===== config.mk =====
export PLATFORM = ihp-sg13g2
export DESIGN_NAME = pcoeff_result_collector
export DESIGN_NICKNAME = d
export VERILOG_FILES = /design/src/rtl/pcoeff_result_collector.sv
export SDC_FILE = /design/constraint.sdc
export NUM_CORES = 2
export LEC_CHECK = 0
export ABC_AREA = 1
export BUFFER_PORTS_ARGS = -buffer_cell sg13g2_buf_4
export CORE_AREA = 18 18 851 854
export CTS_CLUSTER_SIZE = 5
export DETAILED_ROUTE_END_ITERATION = 8
export DIE_AREA = 0 0 869 872
export GPL_TIMING_DRIVEN = 1
export PLACE_DENSITY = 0.81
export REMOVE_ABC_BUFFERS = 1
export SLEW_MARGIN = 20
export SYNTH_ARGS = -nofsm -noshare
export SYNTH_HDL_FRONTEND = slang
export SYNTH_SLANG_ARGS = --single-unit
export TNS_END_PERCENT = 10

===== constraint.sdc =====
create_clock -name clk -period 3.5 [get_ports clk]
set_input_delay 0.175 -clock clk [delete_from_list [all_inputs] [get_ports clk]]
set_output_delay 0.175 -clock clk [all_outputs]
set_load 0.005 [all_outputs]

===== src/rtl/pcoeff_result_collector.sv =====
`default_nettype none
// ============================================================================
// pcoeff_result_collector: in-order result FIFO with slowDown backpressure,
// registered valid/ready output, running totals and sticky error flags.  Rev 1.0
// ============================================================================
module pcoeff_result_collector #(
  parameter int DEPTH = 64,
  parameter int SLACK = 16
) (
  input  logic                     clk,
  input  logic                     rst,
  input  logic                     resultValid_i,
  input  logic [47:0]              pcoeffSum_i,
  input  logic [12:0]              pcoeffCount_i,
  input  logic                     eccStatus_i,
  output logic                     slowDown_o,
  output logic                     outValid_o,
  input  logic                     outReady_i,
  output logic [47:0]              outSum_o,
  output logic [12:0]              outCount_o,
  output logic [$clog2(DEPTH):0]   occupancy_o,
  output logic [63:0]              totalSum_o,
  output logic [31:0]              resultsReceived_o,
  output logic                     overflowError_o,
  output logic                     eccErrorSticky_o
);

  localparam int AW = $clog2(DEPTH);
  localparam int OW = AW + 1;
  localparam logic [OW-1:0] FULL_LVL   = OW'(DEPTH);
  localparam logic [OW-1:0] SLOW_LVL   = OW'(DEPTH - SLACK);

  logic [60:0]   mem_q [DEPTH];
  logic [AW-1:0] wr_ptr_q, rd_ptr_q, rd_ptr_d;
  logic [OW-1:0] count_q, count_d, count_after_pop;
  logic          outValid_q, slowDown_q, overflow_q, ecc_q;
  logic [60:0]   head_q, head_d;
  logic [63:0]   totalSum_q;
  logic [31:0]   received_q;
  logic          w_push, w_pop, w_drop;

  // outValid_q mirrors (count_q != 0), so a pop is just the handshake.
  assign w_pop  = outValid_q && outReady_i;
  assign w_push = resultValid_i && ((count_q != FULL_LVL) || w_pop);
  assign w_drop = resultValid_i && !w_push;

  always_comb begin
    count_d         = count_q;
    count_after_pop = w_pop ? (count_q - OW'(1)) : count_q;
    rd_ptr_d        = rd_ptr_q + AW'(w_pop);
    case ({w_push, w_pop})
      2'b10:   count_d = count_q + OW'(1);
      2'b01:   count_d = count_q - OW'(1);
      default: count_d = count_q;
    endcase
    // A push into an otherwise-empty FIFO has not reached memory yet.
    if (count_after_pop == '0) head_d = {pcoeffSum_i, pcoeffCount_i};
    else                       head_d = mem_q[rd_ptr_d];
  end

  always_ff @(posedge clk) begin
    if (!rst && w_push) mem_q[wr_ptr_q] <= {pcoeffSum_i, pcoeffCount_i};
  end

  always_ff @(posedge clk) begin
    if (rst) begin
      wr_ptr_q   <= '0;
      rd_ptr_q   <= '0;
      count_q    <= '0;
      outValid_q <= 1'b0;
      head_q     <= '0;
      slowDown_q <= 1'b0;
      totalSum_q <= '0;
      received_q <= '0;
      overflow_q <= 1'b0;
      ecc_q      <= 1'b0;
    end else begin
      if (w_push) begin
        wr_ptr_q   <= wr_ptr_q + AW'(1);
        totalSum_q <= totalSum_q + {16'b0, pcoeffSum_i};
        received_q <= received_q + 32'd1;
      end
      rd_ptr_q   <= rd_ptr_d;
      count_q    <= count_d;
      outValid_q <= (count_d != '0);
      if (count_d != '0) head_q <= head_d;
      slowDown_q <= (count_d >= SLOW_LVL);
      overflow_q <= overflow_q | w_drop;
      ecc_q      <= ecc_q | eccStatus_i;
    end
  end

  assign slowDown_o        = slowDown_q;
  assign outValid_o        = outValid_q;
  assign outSum_o          = head_q[60:13];
  assign outCount_o        = head_q[12:0];
  assign occupancy_o       = count_q;
  assign totalSum_o        = totalSum_q;
  assign resultsReceived_o = received_q;
  assign overflowError_o   = overflow_q;
  assign eccErrorSticky_o  = ecc_q;

endmodule
`default_nettype wire


After elaboration in Yosys (flattened, before gate mapping):

Memory sizes are Yosys's and may differ from the RTL's.
Index checks and enable logic that the tools add are counted.

* memories: 1
* word-level logic and storage cells: 37
* flip-flop bits (word level): 180
* bits in writable memories: 3904
* output and inout bits: 168

Memories
* mem_q: words 64, width 61, rd ports 1, clocked after Yosys merged registers in 0, write ports 1, RTL line 33 `logic [60:0] mem_q [DEPTH];`

* add/sub/neg operators: 6
* reduce and logical (&&, ||, !) cells: 9
* muxes and demuxes: 5
* magnitude comparators: 1
* bitwise gates (word level): 2
* equal/unequal tests: 3

Operators by type and width (number)
* $add A64 B48 Y64: 1
* $mux W61: 1
* $add A32 B1 Y32 const B: 1
* $pmux W7 S2: 1
* $add A7 B1 Y7 const B: 1
* $ge A7 B6 Y1 const B: 1
* $logic_not A7 Y1: 1
* $mux W7: 1
* $ne A7 B7 Y1 const B: 1
* $reduce_bool A7 Y1: 1
* $sub A7 B1 Y7 const B: 1
* $add A6 B1 Y6: 1
* $add A6 B1 Y6 const B: 1
* $logic_and A1 B1 Y1: 4
* $eq A2 B1 Y1 const B: 1
* $eq A2 B2 Y1 const B: 1
* $logic_not A1 Y1: 2
* $mux W1: 2
* $or A1 B1 Y1: 2
* $logic_or A1 B1 Y1: 1

Longest topological paths before layout:

* depth in word-level cells: 6
* mapped depth: 39
* gate-level depth less buffers: 39

Worst setup path before layout:

Ideal clock, no wire load.

* kind: register -> register
* from: register count_q[0], in the netlist occupancy_o[0]
* to: register received_q[30], in the netlist resultsReceived_o[30]
* path slack: 0.718 ns
* clock period less this slack: 2.782 ns
* cell stages (with the launch flop): 39
* data arrival time: 2.656 ns
* required time: 3.374 ns
* cell sequence: dfrbpq_1 -> buf_16 -> nor3_2 -> nand2_2 -> nor2_2 -> nand3b_1 -> nand2_2 -> buf_4 -> nor3_2 -> nand2_2 -> nor2b_2 -> nand2_2 -> nor2b_2 -> nand2_2 -> nor2b_2 -> nand2_2 -> nor2b_2 -> nand2_2 -> [3 not listed] -> nand2_2 -> nor2b_2 -> nand2_2 -> nor3_2 -> nand2_2 -> nor2b_2 -> nand2_2 -> nor2b_2 -> nand2_2 -> nor2b_2 -> nand2_2 -> nor2b_2 -> nand2_2 -> nor2b_2 -> nand2_2 -> inv_4 -> nor2_2 -> nor3_2

RTL lines
* start: declaration: RTL line 35 `logic [OW-1:0] count_q, count_d, count_after_pop;`
* start signal: assignment: RTL line 84 `count_q <= count_d;`
* end signal: assignment: RTL line 81 `received_q <= received_q + 32'd1;`
* end: declaration: RTL line 39 `logic [31:0] received_q;`

Final worst setup path:

* from: register count_q[0], in the netlist occupancy_o[0]
* to: memory mem_q[32][15]

* word-level cells in the longest chain between the ends: 6

RTL lines
* $ne A7 B7 Y1: RTL line 44 `assign w_push = resultValid_i && ((count_q != FULL_LVL) || w_pop);`
* $logic_or A1 B1 Y1: RTL line 44
* $logic_and A1 B1 Y1: RTL line 44
* $logic_and A1 B1 Y1: RTL line 62 `if (!rst && w_push) mem_q[wr_ptr_q] <= {pcoeffSum_i, pcoeffCount_i};`
* $mux W1: RTL line 62
* $mux W1 (not written as such): RTL line 62
* end: declaration: RTL line 33

Every way passes these cells.

==> run_results.csv <==
group,metric,value,unit
outcome,status,"complete, but fails checks",
outcome,failed_checks,"fanout limit, setup timing",
floorplanning,die_boundary_width,869,um
placement,place_inst,27984,
sta,post_route_worst_setup_slack,-0.248,ns
setup_path,cp_cell_sequence,"nor3_2, nand2_2, nor2_2, nand3b_1, nand2_2, buf_1, inv_1, nand2_1, buf_1, nor4_1, nand2_1, buf_2, buf_1, nand2_1, o21ai_1",
setup_path,crit_path_end_kind,"flop",
setup_path,crit_fanout,8,
finish,n_fill_cell,31369,
clock_network,cts_max_level,7,
sta,fmax,267,MHz
setup_path,worstSetupStartpoint,"occupancy_o[0]$_SDFF_PP0_",
synthesis,ys_warnings,1,
drt,detail_route.first_pass.iterations,6,
setup_path,worst-setup-path-type,"flop to flop",
drt,post_drt_via_cell_ratio,6.52,
sta,max_slew_headroom_at_the_worst_pin,58.8,%
drt,final_antenna_net_count,0,
sta,finClkSkew,0.0192,ns
drt,route.layer.metal2.wl,438000,um
grt,grt_pass1_wl,1430000,um
drt,dr_total_vias,190166,
clock_network,ctsLongestPathBuffers,5,
placement,place_congestion,0.519,
power_and_ir_drop,power_density,314,nW/um^2
finish,multi_input_comb_area,132000,sq um
synthesis,synth_largest_area_cell,"dfrbpq_1",
sta,worst_hold_slack,0.206,ns
drt,route.detailed.wl_per_inst,34.1,um
grt,globalRouteOverflowTotal,0,
placement,dpl.hpwl,722000,um
finish,final_core_util,64.9,%
setup_path,worst_ep_arrival_time,4.19,ns
clock_network,cts.reportedPaths.clkPinSlew,0.02,ns
floorplanning,floorplan.initialDensity,50.9,%
setup_path,reg2reg_from,"occupancy_o[0]$_SDFF_PP0_",
finish,final_cells,29156,
setup_path,r2r_cell_count,15,
synthesis,netlist_area,353000,sq um
grt,grt.total_usage,16.2,%
floorplanning,std_cell_rows,220,
floorplanning,top_level_ports,234,
placement,preCtsSetupSlack,-0.924,ns
synthesis,ys_types,34,
drt,drt_drc_violations_left,0,
synthesis,synth-seq-area-share,56.7,%
power_and_ir_drop,total_leakage_power,18600,nW
grt,first_global_vias,177601,
sta,totalNegativeSetupSlack,-32.41,ns
clock_network,insertion_delay,0.58,ns
synthesis,synthCells,22354,
finish,finalNetCount,29164,
synthesis,average_cell_area_after_synthesis,15.8,sq um
sta,rsz0062_at_grt,"true",
floorplanning,tapcell.inserted,0,
setup_path,worstReg2RegEnd,"mem_q[32][15]$_DFFE_PP_",
drt,routed_wirelength,993000,um
finish,drive_gt1_share,7.38,%
synthesis,synth.top_cells.by_area,"dfrbpq_1 (57%), o21ai_1 (12%), nand2_1 (11%), buf_1 (4.8%), a21oi_1 (4.0%)",
sta,fin_hold_viols,0,
setup_path,setup.worst_path.end,"mem_q[32][15]$_DFFE_PP_",
drt,metal3WireLength,426000,um
setup_path,critical-path-slowest-cell,"nand2_1",
setup_path,number_of_buffer_and_inverter_stages_on_the_critical_path,5,
setup_path,timing.critical_path.slowest_cell_delay,1.01,ns
setup_path,critical-path-top-delay-family,"simple AND/OR/NAND/NOR gates",
sta,drv_fanout,4,
power_and_ir_drop,ir_drop_worst_vdd,10100,uV
worst_hold_path,holdCritPathClass,"primary input to flop",
synthesis,synth_largest_type_area_fraction,56.7,%
finish,layout-area-overhead-vs-synth,27.4,%
clock_network,cts_buffers,1014,
floorplanning,core_region_area,692000,sq um
clock_network,cts_root_buffer,"buf_16",
synthesis,ys_ff_latch,4084,
clock_network,clock_tree_from_tritoncts,"built",
sta,fin_crit_sh,107,%
setup_path,r2r_setup_slack,-0.25,ns
grt,antenna_found_initial,15,
sta,finalMaxSlewViolations,0,
sta,setup_viol,389,
placement,buffer_ports.inserted,233,
floorplanning,die_y,872,um
clock_network,cts.sinks,4084,
setup_path,cp.depth,15,
finish,final-seq-area,200000,sq um
drt,metal4WireLength,117000,um
drt,detail_route.iter0.violations,18312,
sta,worst_slew_pin_slew,1.03,ns
setup_path,worst_endpoint_required_time,3.95,ns
setup_path,timing.critical_path.from_type,"flop",
grt,maximum_number_of_pins_on_one_net_before_global_route_repair,17,
floorplanning,design.die.area,758000,sq um
flow_run,maxCapViolations,0,
sta,period_needed,3.75,ns
==> area by class of cell <==
class                   count  area share (%)
multi-input cells       15251            29.4
inverters                 681           0.829
repair buffers           3982            7.91
diodes                     10          0.0121
clock buffers            1063            10.7
clock inverters             1         0.00121
tie cells                4084            6.60
flip-flops and latches   4084            44.5
==> cells by family (layout without fill, tap and decap cells) <==
kind of cell	after synthesis	after routing	share of synthesized area, %
buf+inv	3018	5727	5.90
flops	4084	4084	56.7
simple gates	8359	8359	18.5
xor+xnor	53	53	0.218
compound gates	6820	6820	18.5
other cells	1	4094	0.00206
mux	19	19	0.0978
==> worst reg2reg max path, stage delays in order (launching register included) <==
cell and delay [ns]:
dfrbpq_1 0.28, nor3_2 0.10, nand2_2 0.06, nor2_2 0.04, nand3b_1 0.07, nand2_2 0.10
buf_1 0.22, inv_1 0.14, nand2_1 0.21, buf_1 0.22, nor4_1 0.55, nand2_1 1.01
buf_2 0.30, buf_1 0.18, nand2_1 0.08, o21ai_1 0.06
==> report_power, final <==
group | total, mW | internal [mW] | switching [mW]
registers | 65.7 | 65.2 | 0.568
clock network | 62.0 | 44.0 | 18.0
logic | 13.3 | 4.28 | 9.07
==> sequential cells by signal, indices dropped and copies added (netlist names), 6 cells and up <==
name	flops
mem_q	3904
wr_ptr_q	6
occupancy_o	7
rd_ptr_q	6
resultsReceived_o	32
totalSum_o	64
head_q	61
==> metal layers <==
metal	vias up	track usage [%]	part of all wire, %
Metal5	-	0.520	1.2
Metal4	536	2.81	12
Metal1	88141	-	-
Metal3	12900	25.4	43
Metal2	88589	37.0	44
==> metrics by stage <==
| step | cell area [sq um] | power (mW) |
|---|---|---|
| floorplan | 365000 | 78.3 |
| global placement | 399000 | 78.4 |
| detailed placement | 399000 | 78.8 |
| CTS | 449000 | 140 |
| global route | 449000 | 144 |
| finish | 449000 | 141 |
==> worst min-delay path by stage <==
stage          slack (ns)                    endpoint               startpoint  cells past startpoint
3_3_place_gp         0.27     mem_q[38][55]$_DFFE_PP_  mem_q[38][55]$_DFFE_PP_                      2
2_1_floorplan        0.23  overflowError_o$_SDFF_PP0_                      rst                      1
6_report             0.21     head_q[18]$_SDFFE_PP0P_           pcoeffSum_i[5]                      5
3_5_place_dp         0.28     mem_q[38][17]$_DFFE_PP_  mem_q[38][17]$_DFFE_PP_                      2
4_1_cts              0.01      mem_q[35][7]$_DFFE_PP_         pcoeffCount_i[7]                      4
5_1_grt            0.0004     head_q[18]$_SDFFE_PP0P_           pcoeffSum_i[5]                      5
==> placed cells by master, fill, tap and decap left out, types with 493 or more instances in the layout <==
cell	netlist	routed
a21oi_1	1574	1574
a221oi_1	597	597
buf_1	2328	2946
buf_16	1	1068
dfrbpq_1	4084	4082
inv_1	678	679
nand2_1	5471	5408
nand2b_1	555	553
nand3_1	829	829
nor2_1	495	493
nor3_1	548	545
o21ai_1	4580	4580
tiehi	1	4084
==> cell usage after synthesis <==
master,count
buf_1,2328
nor2b_1,337
nand2b_1,555
buf_16,1
a21o_1,23
nor4_1,11
o21ai_1,4580
dfrbpq_1,4084
nand4_1,9
xor2_1,9
or3_1,3
and2_1,19
nand2_1,5471
nor2_1,495
inv_1,678
a221oi_1,597
nand3b_1,19
buf_8,3
a21oi_1,1574
and4_1,2
nor2b_2,13
nor3_1,548
and3_1,14
xnor2_1,44
tiehi,1
buf_4,4
nand3_1,829
buf_2,1
nand2_2,25
a22oi_1,46
nor2_2,3
nor3_2,6
inv_4,3
mux2_1,19
==> repair_timing <==
item,4_1_cts,5_1_grt
hold buffers,74,0
endpoints found under the hold margin,773,0
setup buffers,15,14
pin swaps,12,19
resized for setup,40,42
setup endpoints to repair,343,1646
Power figures use the tool's default switching activity.
